[config.mk]
export PLATFORM = ihp-sg13g2
export DESIGN_NAME = ball_ctrl
export DESIGN_NICKNAME = d
export VERILOG_FILES = /design/src/rtl/ball_ctrl.sv
export SDC_FILE = /design/constraint.sdc
export NUM_CORES = 1
export LEC_CHECK = 0
export ABC_AREA = 1
export BUFFER_PORTS_ARGS = -buffer_cell sg13g2_buf_1
export CAP_MARGIN = 15
export CORE_MARGIN = 20
export CORE_UTILIZATION = 40
export CTS_CLUSTER_DIAMETER = 60
export DETAILED_ROUTE_END_ITERATION = 7
export PLACE_DENSITY_LB_ADDON = 0.25
export SETUP_SLACK_MARGIN = 0.05
export SYNTH_ARGS = -nofsm -noshare
export SYNTH_HDL_FRONTEND = slang
export SYNTH_SLANG_ARGS = --single-unit
export TNS_END_PERCENT = 50
[constraint.sdc]
create_clock -name clk -period 2.6 [get_ports clk]
set_input_delay 0.26 -clock clk [delete_from_list [all_inputs] [get_ports clk]]
set_output_delay 0.26 -clock clk [all_outputs]
set_load 0.02 [all_outputs]
[src/rtl/ball_ctrl.sv]
// rtl/ball_ctrl.sv - ball sequencer: erase, bounce, step, redraw, serve and lives
module ball_ctrl #(
  parameter int XMAX     = 159,
  parameter int YMAX     = 119,
  parameter int PADDLE_Y = 112,
  parameter int PADDLE_W = 16,
  parameter int LIVES    = 3
) (
  input  logic       clk,
  input  logic       resetn,
  input  logic       tick,
  input  logic       launch,
  input  logic [7:0] ball_x,
  input  logic [6:0] ball_y,
  input  logic [7:0] paddle_x,
  input  logic       brick_hit,
  input  logic       draw_ack,
  output logic       ball_en,
  output logic       x_du,
  output logic       y_du,
  output logic       ball_rst_n,
  output logic       draw_req,
  output logic       draw_erase,
  output logic [1:0] lives,
  output logic       game_over,
  output logic       tick_overrun
);

  localparam logic [7:0] XMAX_C   = 8'(XMAX);
  localparam logic [6:0] YMAX_C   = 7'(YMAX);
  localparam logic [6:0] BOUNCE_Y = 7'(PADDLE_Y - 1);
  localparam logic [8:0] PAD_SPAN = 9'(PADDLE_W - 1);
  localparam logic [1:0] LIVES_C  = 2'(LIVES);

  typedef enum logic [2:0] {
    S_SERVE,
    S_IDLE,
    S_ERASE,
    S_UPDATE,
    S_STEP,
    S_DRAW,
    S_LOST,
    S_OVER
  } state_t;

  state_t     state_q, state_d;
  logic       x_du_q, x_du_d;
  logic       y_du_q, y_du_d;
  logic       ball_en_q, ball_en_d;
  logic       ball_rst_n_q, ball_rst_n_d;
  logic       draw_req_q, draw_req_d;
  logic       draw_erase_q, draw_erase_d;
  logic [1:0] lives_q, lives_d;
  logic       game_over_q, game_over_d;
  logic       tick_overrun_q, tick_overrun_d;

  logic [8:0] pad_lo;
  logic [8:0] pad_hi;
  logic [8:0] bx9;
  logic       on_paddle;
  logic [1:0] lives_dec;

  // Paddle window compare done in 9 bits so a paddle near the right edge cannot wrap
  always_comb begin
    pad_lo    = {1'b0, paddle_x};
    pad_hi    = pad_lo + PAD_SPAN;
    bx9       = {1'b0, ball_x};
    on_paddle = (bx9 >= pad_lo) && (bx9 <= pad_hi);
    lives_dec = (lives_q == 2'd0) ? 2'd0 : (lives_q - 2'd1);
  end

  // Sequencer next-state and registered-output computation
  always_comb begin
    state_d        = state_q;
    x_du_d         = x_du_q;
    y_du_d         = y_du_q;
    ball_en_d      = 1'b0;
    ball_rst_n_d   = ball_rst_n_q;
    draw_req_d     = draw_req_q;
    draw_erase_d   = draw_erase_q;
    lives_d        = lives_q;
    game_over_d    = game_over_q;
    tick_overrun_d = tick_overrun_q | (tick && (state_q != S_IDLE));

    case (state_q)
      S_SERVE: begin
        ball_rst_n_d = 1'b0;
        draw_req_d   = 1'b0;
        if (launch) begin
          ball_rst_n_d = 1'b1;
          x_du_d       = 1'b1;
          y_du_d       = 1'b1;
          draw_req_d   = 1'b1;
          draw_erase_d = 1'b0;
          state_d      = S_DRAW;
        end
      end
      S_IDLE: begin
        if (tick) begin
          draw_req_d   = 1'b1;
          draw_erase_d = 1'b1;
          state_d      = S_ERASE;
        end
      end
      S_ERASE: begin
        if (draw_req_q && draw_ack) begin
          draw_req_d = 1'b0;
          state_d    = S_UPDATE;
        end
      end
      S_UPDATE: begin
        if (ball_x == 8'd0) begin
          x_du_d = 1'b1;
        end else if (ball_x >= XMAX_C) begin
          x_du_d = 1'b0;
        end
        state_d   = S_STEP;
        ball_en_d = 1'b1;
        // one y decision per frame: top wall, then paddle, then floor, then brick
        if (ball_y == 7'd0) begin
          y_du_d = 1'b1;
        end else if (y_du_q && (ball_y == BOUNCE_Y) && on_paddle) begin
          y_du_d = 1'b0;
        end else if (y_du_q && (ball_y >= YMAX_C)) begin
          state_d   = S_LOST;
          ball_en_d = 1'b0;
        end else if (brick_hit) begin
          y_du_d = ~y_du_q;
        end
      end
      S_STEP: begin
        draw_req_d   = 1'b1;
        draw_erase_d = 1'b0;
        state_d      = S_DRAW;
      end
      S_DRAW: begin
        if (draw_req_q && draw_ack) begin
          draw_req_d = 1'b0;
          state_d    = S_IDLE;
        end
      end
      S_LOST: begin
        lives_d      = lives_dec;
        ball_rst_n_d = 1'b0;
        if (lives_dec == 2'd0) begin
          game_over_d = 1'b1;
          state_d     = S_OVER;
        end else begin
          state_d = S_SERVE;
        end
      end
      S_OVER: begin
        draw_req_d = 1'b0;
      end
      default: begin
        state_d = S_SERVE;
      end
    endcase
  end

  // State and output registers with synchronous active-low reset
  always_ff @(posedge clk) begin
    if (!resetn) begin
      state_q        <= S_SERVE;
      x_du_q         <= 1'b1;
      y_du_q         <= 1'b1;
      ball_en_q      <= 1'b0;
      ball_rst_n_q   <= 1'b0;
      draw_req_q     <= 1'b0;
      draw_erase_q   <= 1'b0;
      lives_q        <= LIVES_C;
      game_over_q    <= 1'b0;
      tick_overrun_q <= 1'b0;
    end else begin
      state_q        <= state_d;
      x_du_q         <= x_du_d;
      y_du_q         <= y_du_d;
      ball_en_q      <= ball_en_d;
      ball_rst_n_q   <= ball_rst_n_d;
      draw_req_q     <= draw_req_d;
      draw_erase_q   <= draw_erase_d;
      lives_q        <= lives_d;
      game_over_q    <= game_over_d;
      tick_overrun_q <= tick_overrun_d;
    end
  end

  assign ball_en      = ball_en_q;
  assign x_du         = x_du_q;
  assign y_du         = y_du_q;
  assign ball_rst_n   = ball_rst_n_q;
  assign draw_req     = draw_req_q;
  assign draw_erase   = draw_erase_q;
  assign lives        = lives_q;
  assign game_over    = game_over_q;
  assign tick_overrun = tick_overrun_q;

endmodule

==> results of run 1 <==
[report_power, final]
part	switching, mW	internal, mW
registers	0.0295	0.331
logic	0.155	0.102
clock network	0.0407	0.0437
[metal layers]
| metal | global-route usage | vias up | wire length (um) |
|---|---|---|---|
| Metal1 | - | 666 | - |
| Metal2 | 0.116 | 487 | 2060 |
| Metal3 | 0.0806 | 10 | 1930 |
| Metal4 | 0 | 0 | 35 |
| Metal5 | 0 | - | 0 |
[worst max-delay path, delay by kind of cell, from the launching register on]
family / cells / cell delay [ns]
buf+inv: 2 / 0.18
simple gates: 4 / 0.37
compound gates: 3 / 0.26
flops: 1 / 0.25
[final cells by class]
cell class                      count  area, sq um
Clock inverter                      1         5.44
Timing Repair Buffer               38          276
Multi-Input combinational cell    131         1220
Tie cell                           13         94.3
Clock buffer                        3         43.5
Fill cell                         292         2090
Sequential cell                    13          637
Inverter                           24          138
[layout by cell type (no fill, tap or decap), types with 3 or more instances in the layout]
master,instances
nand4_1,3
and3_1,3
nor2_1,17
a22oi_1,4
tiehi,13
nand2_2,12
nor3_1,10
o21ai_1,9
inv_1,23
a21oi_1,13
nor2_2,4
nand3_1,11
nand2_1,25
nand2b_1,3
nor4_1,3
buf_4,3
buf_1,38
dfrbpq_1,13
nand3b_1,3
nor2b_1,3
[how the worst min path moves through the flow]
stage	endpoint	slack (ns)	from	cells after the start
after global placement	tick_overrun$_SDFF_PN0_	0.27	tick_overrun$_SDFF_PN0_	2
after global routing	tick_overrun$_SDFF_PN0_	0.30	tick	3
after CTS	tick_overrun$_SDFF_PN0_	0.29	tick	3
after detailed placement	tick_overrun$_SDFF_PN0_	0.28	tick_overrun$_SDFF_PN0_	2
final	tick_overrun$_SDFF_PN0_	0.29	tick	3
after floorplan	tick_overrun$_SDFF_PN0_	0.32	tick_overrun$_SDFF_PN0_	2
[through the flow]
stage	util	hold WS [ns]
CTS	0.535	0.291
detailed placement	0.524	0.284
global route	0.535	0.302
global placement	0.524	0.275
floorplan	-	0.322
finish	0.535	0.294
[flip-flops by register name, summed over array words and instances (netlist names)]
register / cells
tick_overrun: 1
y_du: 1
ball_en: 1
ball_rst_n: 1
x_du: 1
game_over: 1
draw_erase: 1
draw_req: 1
state_q: 3
lives: 2
[cell families after synthesis]
family | Yosys count | synth area share
AOI/OAI and AO/OA | 31 | 0.156
buffers and inverters | 24 | 0.0690
and+or+nand+nor | 98 | 0.438
xor gates and xnor gates | 2 | 0.0145
other | 1 | 0.00363
DFF | 13 | 0.319
==> impl_metrics.tcl, run 1 <==
set metrics [dict create \
    htreeDepth 1 \
    maxCapViolCount 0 \
    fin_nets 253 \
    placed_area_sq_mm 0.00236 \
    cellLeakagePower_nw 136 \
    r2r_start "state_q[0]$_SDFFE_PN0P_" \
    final_cell_area_sq_mm 0.00241 \
    cts_buffers 3 \
    ys_seq_area_frac 0.319 \
    yosysTopAreaCell "dfrbpq_1" \
    path_clk_slew_ns 0.05 \
    r2r_end "state_q[1]$_SDFFE_PN0P_" \
    port_buffers 38 \
    fmax_ghz 0.844 \
    tns_ns 0 \
    hpwl_mm 3.46 \
    path_cells "inv_1 > nor3_1 > inv_1 > nor2_1 > nor2_1 > nand2_1 > a21oi_1 > o21ai_1 > a21oi_1" \
    cts_tree "done" \
    dp_slack_ns 1.24 \
    ir_worst_vdd_mv 2.48 \
    drc 0 \
    yosys_warnings 1 \
    grt_max_degree 9 \
    hold_class "in -> reg" \
    die_h_um 111 \
    setup_slack_ns 1.42 \
    avgRoutedWirePerCell_um 18.0 \
    first_iter_violations 24 \
    reg2reg_slack_ns 1.42 \
    hold_viol 0 \
    gp_congestion 0.524 \
    grt_pass1_wl_mm 6.79 \
    criticalPathCategory "reg -> reg" \
    ant_nets 0 \
    slew_headroom 0.912 \
    drive_gt1_frac 0.103 \
    dieArea_sq_mm 0.0122 \
    die_w_um 111 \
    taps 0 \
    critPathLaunchType "flip-flop" \
    clockBufferDepth 2 \
    syn_avg_cell_area_sq_um 11.8 \
    synthTopCellsByCount "25 x nand2_1, 22 x inv_1, 17 x nor2_1" \
    finalPower_mw 0.703 \
    dp_cells 219 \
    grt_overflow_total 0 \
    core_area_sq_mm 0.00450 \
    synth_seq_cells 13 \
    synth_cells 169 \
    critPathArrivalTime_ns 1.23 \
    via_per_inst 5.22 \
    fin_skew_ns 0.00264 \
    num_rows 17 \
    cts-root-buf "buf_4" \
    num_io_pins 39 \
    cellPowerDensity_mw_per_mm2 292 \
    setup_viol 0 \
    startpoint "state_q[0]$_SDFFE_PN0P_" \
    antenna_found_initial 0 \
    cp-end-kind "flip-flop" \
    grt_pass1_vias 1205 \
    yosys.cell_count.top_type "nand2_1" \
    clock_latency_ns 0.17 \
    worst-path-max-fanout 6 \
    worst_pin_slew_ns 0.221 \
    vias 1163 \
    synthFlopType "dfrbpq_1" \
    diodes 0 \
    critPathSlowestCell "dfrbpq_1" \
    start_util 0.444 \
    synth_top_area_share 0.319 \
    cp.required_ns 2.65 \
    synth.distinct_cells 25 \
    fanout_violations 0 \
    drtPass1Iterations 4 \
    rsz0062_at_grt "no" \
    final_cells 223 \
    endpoint "state_q[1]$_SDFFE_PN0P_" \
    ctsHoldBuffers 0 \
    cts_setup_buffers 0 \
    maxSlewViolCount 0 \
    syn2layout_area_growth_pct 20.6 \
    outcome "finished, final reports clean" \
    fin_crit_sh 0.456 \
    synth_area_sq_mm 0.00200 \
    wirelength_mm 4.02 \
    post_cts.resized_instances 0 \
    grtUsageTotal 0.0481 \
    synth_area_leaders "dfrbpq_1 32%, nand2_1 9.1%, nand2_2 6.5%" \
    clkSinkCount 13 \
    ff2ff_path_depth 9 \
    cpPeakStageDelay_ns 0.25 \
    min_period_ns 1.18 \
]
Note: power is estimated with default switching activity, not from simulation.
==> inputs of run 2 (changes only) <==
==> constraint.sdc (replaced) <==
create_clock -name clk -period 1 [get_ports clk]
set_input_delay 0.1 -clock clk [delete_from_list [all_inputs] [get_ports clk]]
set_output_delay 0.1 -clock clk [all_outputs]
set_load 0.02 [all_outputs]
==> run 2 against run 1 <==
Net effect: the flow now finishes with violations (setup timing); combinational power rose to 4.6 times the previous value; count of clock-buffer cells in the layout is the same; clock skew down 0.0022 ns; setup slack got worse by 1.4 ns; via count increased by 31%; design area is 36% higher; worst hold slack got worse by 0.15 ns; cell count grew 31%; first-iteration DRC count is 130% higher; maximum frequency grew 15%; critical endpoint is now state_q[0]$_SDFFE_PN0P_; largest cell class unchanged; largest power group is now combinational logic; highest routed layer unchanged.
==> impl_metrics.tcl, run 2 (synthesis results as in run 1) <==
set metrics [dict create \
    path_clk_slew_ns 0.05 \
    hold_path_end "tick_overrun$_SDFF_PN0_" \
    drive_gt1_frac 0.246 \
    diodes 0 \
    cts_tree "done" \
    grt_max_degree 8 \
    whs_path_depth 3 \
    metal4WireLength_um 111 \
    regMostFlops "state_q" \
    routed-wl-metal3_mm 2.36 \
    cts_buffers 3 \
    fin_skew_ns 0.000476 \
    reg2reg_slack_ns -0.03 \
    critPathLaunchType "flip-flop" \
    fin_crit_sh 1.03 \
    drtPass1Iterations 4 \
    cellLeakagePower_nw 101 \
    min_period_ns 1.03 \
    hpwl_mm 3.73 \
    via_per_inst 5.20 \
    vias 1524 \
    htreeDepth 1 \
    most-common-layout-cells "94 x buf_1, 19 x nand2_2, 18 x nand2_1, 17 x inv_1, 13 x tiehi" \
    rsz0062_at_grt "yes" \
    num_io_pins 39 \
    ctsHoldBuffers 0 \
    cp-end-kind "flip-flop" \
    cpPeakStageDelay_ns 0.22 \
    worst_pin_slew_ns 0.227 \
    r2r_end "state_q[0]$_SDFFE_PN0P_" \
    cellPowerDensity_mw_per_mm2 718 \
    criticalPathCategory "reg -> reg" \
    maxSlewViolCount 0 \
    ff2ff_path_depth 8 \
    path_delay_family "compound AO/OA/AOI/OAI gates" \
    setup_viol 3 \
    placed_area_sq_mm 0.00274 \
    cp.required_ns 1.05 \
    ant_nets 0 \
    path_cells "buf_2 > nand2_2 > a221oi_1 > inv_1 > nand2_2 > a21oi_2 > buf_1 > a21oi_1" \
    avgRoutedWirePerCell_um 18.5 \
    die_w_um 111 \
    fanout_violations 0 \
    maxCapViolCount 0 \
    wl_metal2_mm 2.95 \
    first_iter_violations 55 \
    ir_worst_vdd_mv 9.30 \
    fin_nets 323 \
    final_cell_area_sq_mm 0.00328 \
    clock_latency_ns 0.17 \
    largest_register_ffs 3 \
    outcome "finished with violations" \
    cp_num_buf_inv 3 \
    taps 0 \
    clkSinkCount 13 \
    wirelength_mm 5.42 \
    grt_pass1_wl_mm 8.56 \
    hold_viol 0 \
    clockBufferDepth 2 \
    grtUsageTotal 0.0611 \
    final_common_cell "buf_1" \
    critPathSlowestCell "dfrbpq_2" \
    gp_congestion 0.525 \
    hold_class "in -> reg" \
    syn2layout_area_growth_pct 64.0 \
    port_buffers 38 \
    min_from "tick" \
    die_h_um 111 \
    crit_top_cell "nand2_2" \
    grt_pass1_vias 1490 \
    r2r_start "state_q[2]$_SDFFE_PN0P_" \
    core_area_sq_mm 0.00450 \
    drc 0 \
    cts-root-buf "buf_4" \
    dieArea_sq_mm 0.0122 \
    violations "setup timing" \
    worst-path-max-fanout 6 \
    critPathArrivalTime_ns 1.08 \
    slew_headroom 0.910 \
    start_util 0.444 \
    setup_slack_ns -0.0282 \
    fmax_ghz 0.973 \
    finalPower_mw 2.35 \
    num_rows 17 \
    grt_overflow_total 0 \
    antenna_found_initial 0 \
    num-fill-cells 215 \
]
-- run 2: cell count changes in the layout (fill, tap and decap cells not counted), moves of 4 or more --
cell / change
inv_2: +5
nor3_2: +7
nor2_2: +8
inv_1: -6
buf_1: +56
nand2_2: +7
buf_16: +4
buf_2: +7
nor3_1: -7
nor2_1: -8
nand2_1: -7
-- run 2: metrics by stage --
stage               hold WS (ns)   util  setup slack, ns  instances  setup TNS, ns
finish                     0.142  0.728          -0.0282        293        -0.0683
global route               0.150  0.728          -0.0653        293         -0.382
CTS                        0.136  0.707           0.0463        290              0
detailed placement         0.275  0.608           -0.212        270         -0.555
global placement           0.273  0.608           -0.186        270         -0.541
floorplan                  0.169      -          0.00585        181              0
-- run 2: worst max-delay path by stage --
stage,endpoint,start,slack (ns),depth (start not counted)
global placement,y_du$_SDFFE_PN1P_,ball_x[1],-0.19,18
floorplan,y_du$_SDFFE_PN1P_,paddle_x[0],0.006,16
global route,state_q[1]$_SDFFE_PN0P_,state_q[2]$_SDFFE_PN0P_,-0.07,8
detailed placement,y_du$_SDFFE_PN1P_,ball_x[1],-0.21,18
CTS,y_du$_SDFFE_PN1P_,paddle_x[3],0.05,17
finish,state_q[0]$_SDFFE_PN0P_,state_q[2]$_SDFFE_PN0P_,-0.03,8
-- run 2: power by group --
part | internal, mW | switching (mW) | total (mW)
logic | 0.560 | 0.633 | 1.19
registers | 0.871 | 0.0703 | 0.941
clock network | 0.114 | 0.106 | 0.220
-- run 2: area by class of cell --
type | count | area, sq um | share of cell area
multi-input combinational | 131 | 1340 | 0.409
sequential | 13 | 642 | 0.196
clock inverter | 1 | 5.44 | 0.00166
clock buffer | 3 | 43.5 | 0.0133
inverter | 24 | 152 | 0.0465
timing repair buffer | 108 | 998 | 0.305
tie | 13 | 94.3 | 0.0288
-- run 2: worst min-delay path, stage by stage --
cell and delay [ns]:
buf_1 0.07, a21oi_1 0.08, nor2_1 0.03
-- run 2: per-layer routing --
layer   track usage  share of wire  up-vias
Metal5            0              0        -
Metal4            0          0.020        0
Metal3       0.0949           0.44       24
Metal2        0.158           0.54      689
Metal1            -              -      811
-- run 2: repair_timing --
item / in CTS / in global routing
hold endpoints to repair: 0 / 0
setup endpoints to repair: 11 / 10
setup buffers: 16 / 6
pin swaps: 18 / 13
gates resized for setup: 41 / 16
==> inputs of run 3 (changes only) <==
--- a/config.mk
+++ b/config.mk
@@ -12,7 +12,7 @@
 export CORE_UTILIZATION = 40
 export CTS_CLUSTER_DIAMETER = 60
 export DETAILED_ROUTE_END_ITERATION = 7
-export PLACE_DENSITY_LB_ADDON = 0.25
+export PLACE_DENSITY = 0.67
 export SETUP_SLACK_MARGIN = 0.05
 export SYNTH_ARGS = -nofsm -noshare
 export SYNTH_HDL_FRONTEND = slang
==> run 3 against run 2 <==
Net effect: the run still ends with setup timing unresolved; combinational power shrank 3%; cell count down 2.4%; count of clock-buffer cells in the layout unchanged; sequential share of layout area is 0.36 points higher; maximum frequency increased by 1.8%; design area fell by 1.8%; critical path depth grew 8; sequential cell count unchanged; critical path type is now in -> reg; largest power group unchanged; highest routed layer unchanged.
==> impl_metrics.tcl, run 3 (synthesis results as in run 1) <==
set metrics [dict create \
    fin_skew_ns 0.00313 \
    cp.required_ns 1.05 \
    largest_register_ffs 3 \
    drtPass1Iterations 4 \
    maxSlewViolCount 0 \
    htreeDepth 1 \
    hpwl_mm 4.22 \
    p_sw_mw 0.799 \
    hold_viol 0 \
    num-fill-cells 231 \
    grt_overflow_total 0 \
    final_cells 286 \
    routed-wl-metal3_mm 2.20 \
    taps 0 \
    comb_power_share 0.495 \
    criticalPathCategory "in -> reg" \
    cts_buffers 3 \
    cellPowerDensity_mw_per_mm2 723 \
    drive_gt1_frac 0.248 \
    tns_ns -0.00969 \
    dieArea_sq_mm 0.0122 \
    min_period_ns 1.01 \
    port_buffers 38 \
    seq_power_share 0.405 \
    critPathLaunchType "primary input" \
    num_io_pins 39 \
    clkSinkCount 13 \
    multi_input_area_sq_mm 0.00135 \
    maxCapViolCount 0 \
    cp-end-kind "flip-flop" \
    p_sw_frac 0.343 \
    num_rows 17 \
    fmax_ghz 0.990 \
    rsz0062_at_grt "yes" \
    antenna_found_initial 0 \
    drc 0 \
    first_iter_violations 81 \
    final_common_cell "buf_1" \
    grtUsageTotal 0.0579 \
    finalPower_mw 2.33 \
    diodes 0 \
    core_area_sq_mm 0.00450 \
    outcome "finished with violations" \
    violations "setup timing" \
    fin_nets 316 \
    clock_latency_ns 0.18 \
    ir_worst_vdd_mv 10.4 \
    worst_pin_slew_ns 0.277 \
    die_w_um 111 \
    intPower_mw 1.53 \
    worst-path-max-fanout 2 \
    via_per_inst 5.20 \
    grt_max_degree 8 \
    cellLeakagePower_nw 101 \
    setup_slack_ns -0.00969 \
    dp_slack_ns -0.243 \
    syn2layout_area_growth_pct 61.0 \
    ant_nets 0 \
    grt_pass1_wl_mm 8.12 \
    avgRoutedWirePerCell_um 19.0 \
    maxUsedRoutingLayer "Metal4" \
    critPathArrivalTime_ns 1.06 \
    hold_class "in -> reg" \
    fin_crit_sh 1.01 \
    gp_congestion 0.553 \
    most-common-layout-cells "88 x buf_1, 21 x nand2_2, 19 x inv_1, 16 x nand2_1, 13 x tiehi" \
    start_util 0.444 \
    regMostFlops "state_q" \
    clockBufferDepth 2 \
    regArea_sq_um 642 \
    cts-root-buf "buf_4" \
    grt_pass1_vias 1396 \
    fanout_violations 0 \
    vias 1486 \
    dp_cells 271 \
    wirelength_mm 5.43 \
    pwr-share-clk 0.099 \
    die_h_um 111 \
    slew_headroom 0.889 \
    path_clk_slew_ns 0.05 \
    cts_tree "done" \
    metal4WireLength_um 200 \
    wl_metal2_mm 3.03 \
    setup_viol 1 \
]
run 3: stage by stage:
stage | hold WS, ns | utilization | cell area [sq um]
2_1_floorplan | 0.169 | - | 2080
3_3_place_gp | 0.271 | 0.608 | 2740
3_5_place_dp | 0.278 | 0.608 | 2740
4_1_cts | 0.114 | 0.655 | 2950
5_1_grt | 0.141 | 0.714 | 3220
6_report | 0.133 | 0.714 | 3220
run 3: metal layers:
metal / track usage / up-vias
Metal5: 0 / -
Metal4: 0 / 0
Metal3: 0.0850 / 41
Metal2: 0.156 / 646
Metal1: - / 799
run 3: repair_timing:
item                       4_1_cts  5_1_grt
pin swaps                        9       23
setup endpoints to repair       10       10
gates resized for setup         24       37
hold buffers                     0        0
setup buffers                    4        7
run 3: worst paths after layout:
kind | start | to | slack [ns] | cells past startpoint
hold reg to reg | tick_overrun$_SDFF_PN0_ | tick_overrun$_SDFF_PN0_ | 0.29 | 2
setup reg to reg | state_q[2]$_SDFFE_PN0P_ | state_q[0]$_SDFFE_PN0P_ | 0 | 8
hold / removal | tick | tick_overrun$_SDFF_PN0_ | 0.13 | 3
setup / recovery | paddle_x[3] | y_du$_SDFFE_PN1P_ | -0.01 | 16
run 3: layout make-up:
| type | count | share of cell area |
|---|---|---|
| Clock inverter | 1 | 0.00169 |
| Clock buffer | 3 | 0.0135 |
| Multi-Input combinational cell | 131 | 0.419 |
| Timing Repair Buffer | 101 | 0.285 |
| Sequential cell | 13 | 0.200 |
| Tie cell | 13 | 0.0293 |
| Inverter | 24 | 0.0519 |
run 3: worst max-delay path, cell delays in order:
cell and delay [ns]:
buf_2 0.07, nor2_2 0.07, buf_1 0.10, nand3_1 0.10, a21oi_1 0.12, a21oi_2 0.05, nand2_2 0.04, nand2_2 0.05
nand2_2 0.04, nand2_2 0.05, nand2_2 0.04, nand2_2 0.05, nand2_2 0.04, nand2_2 0.05, nand3_1 0.04, nand3_1 0.07
run 3: power by group through the flow:
stage,logic [mW],clock network (mW),registers (mW)
finish,1.15,0.231,0.944
detailed placement,0.870,0,0.930
global placement,0.842,0,0.926
global route,1.25,0.252,0.954
floorplan,0.453,0,0.979
CTS,0.973,0.237,0.944
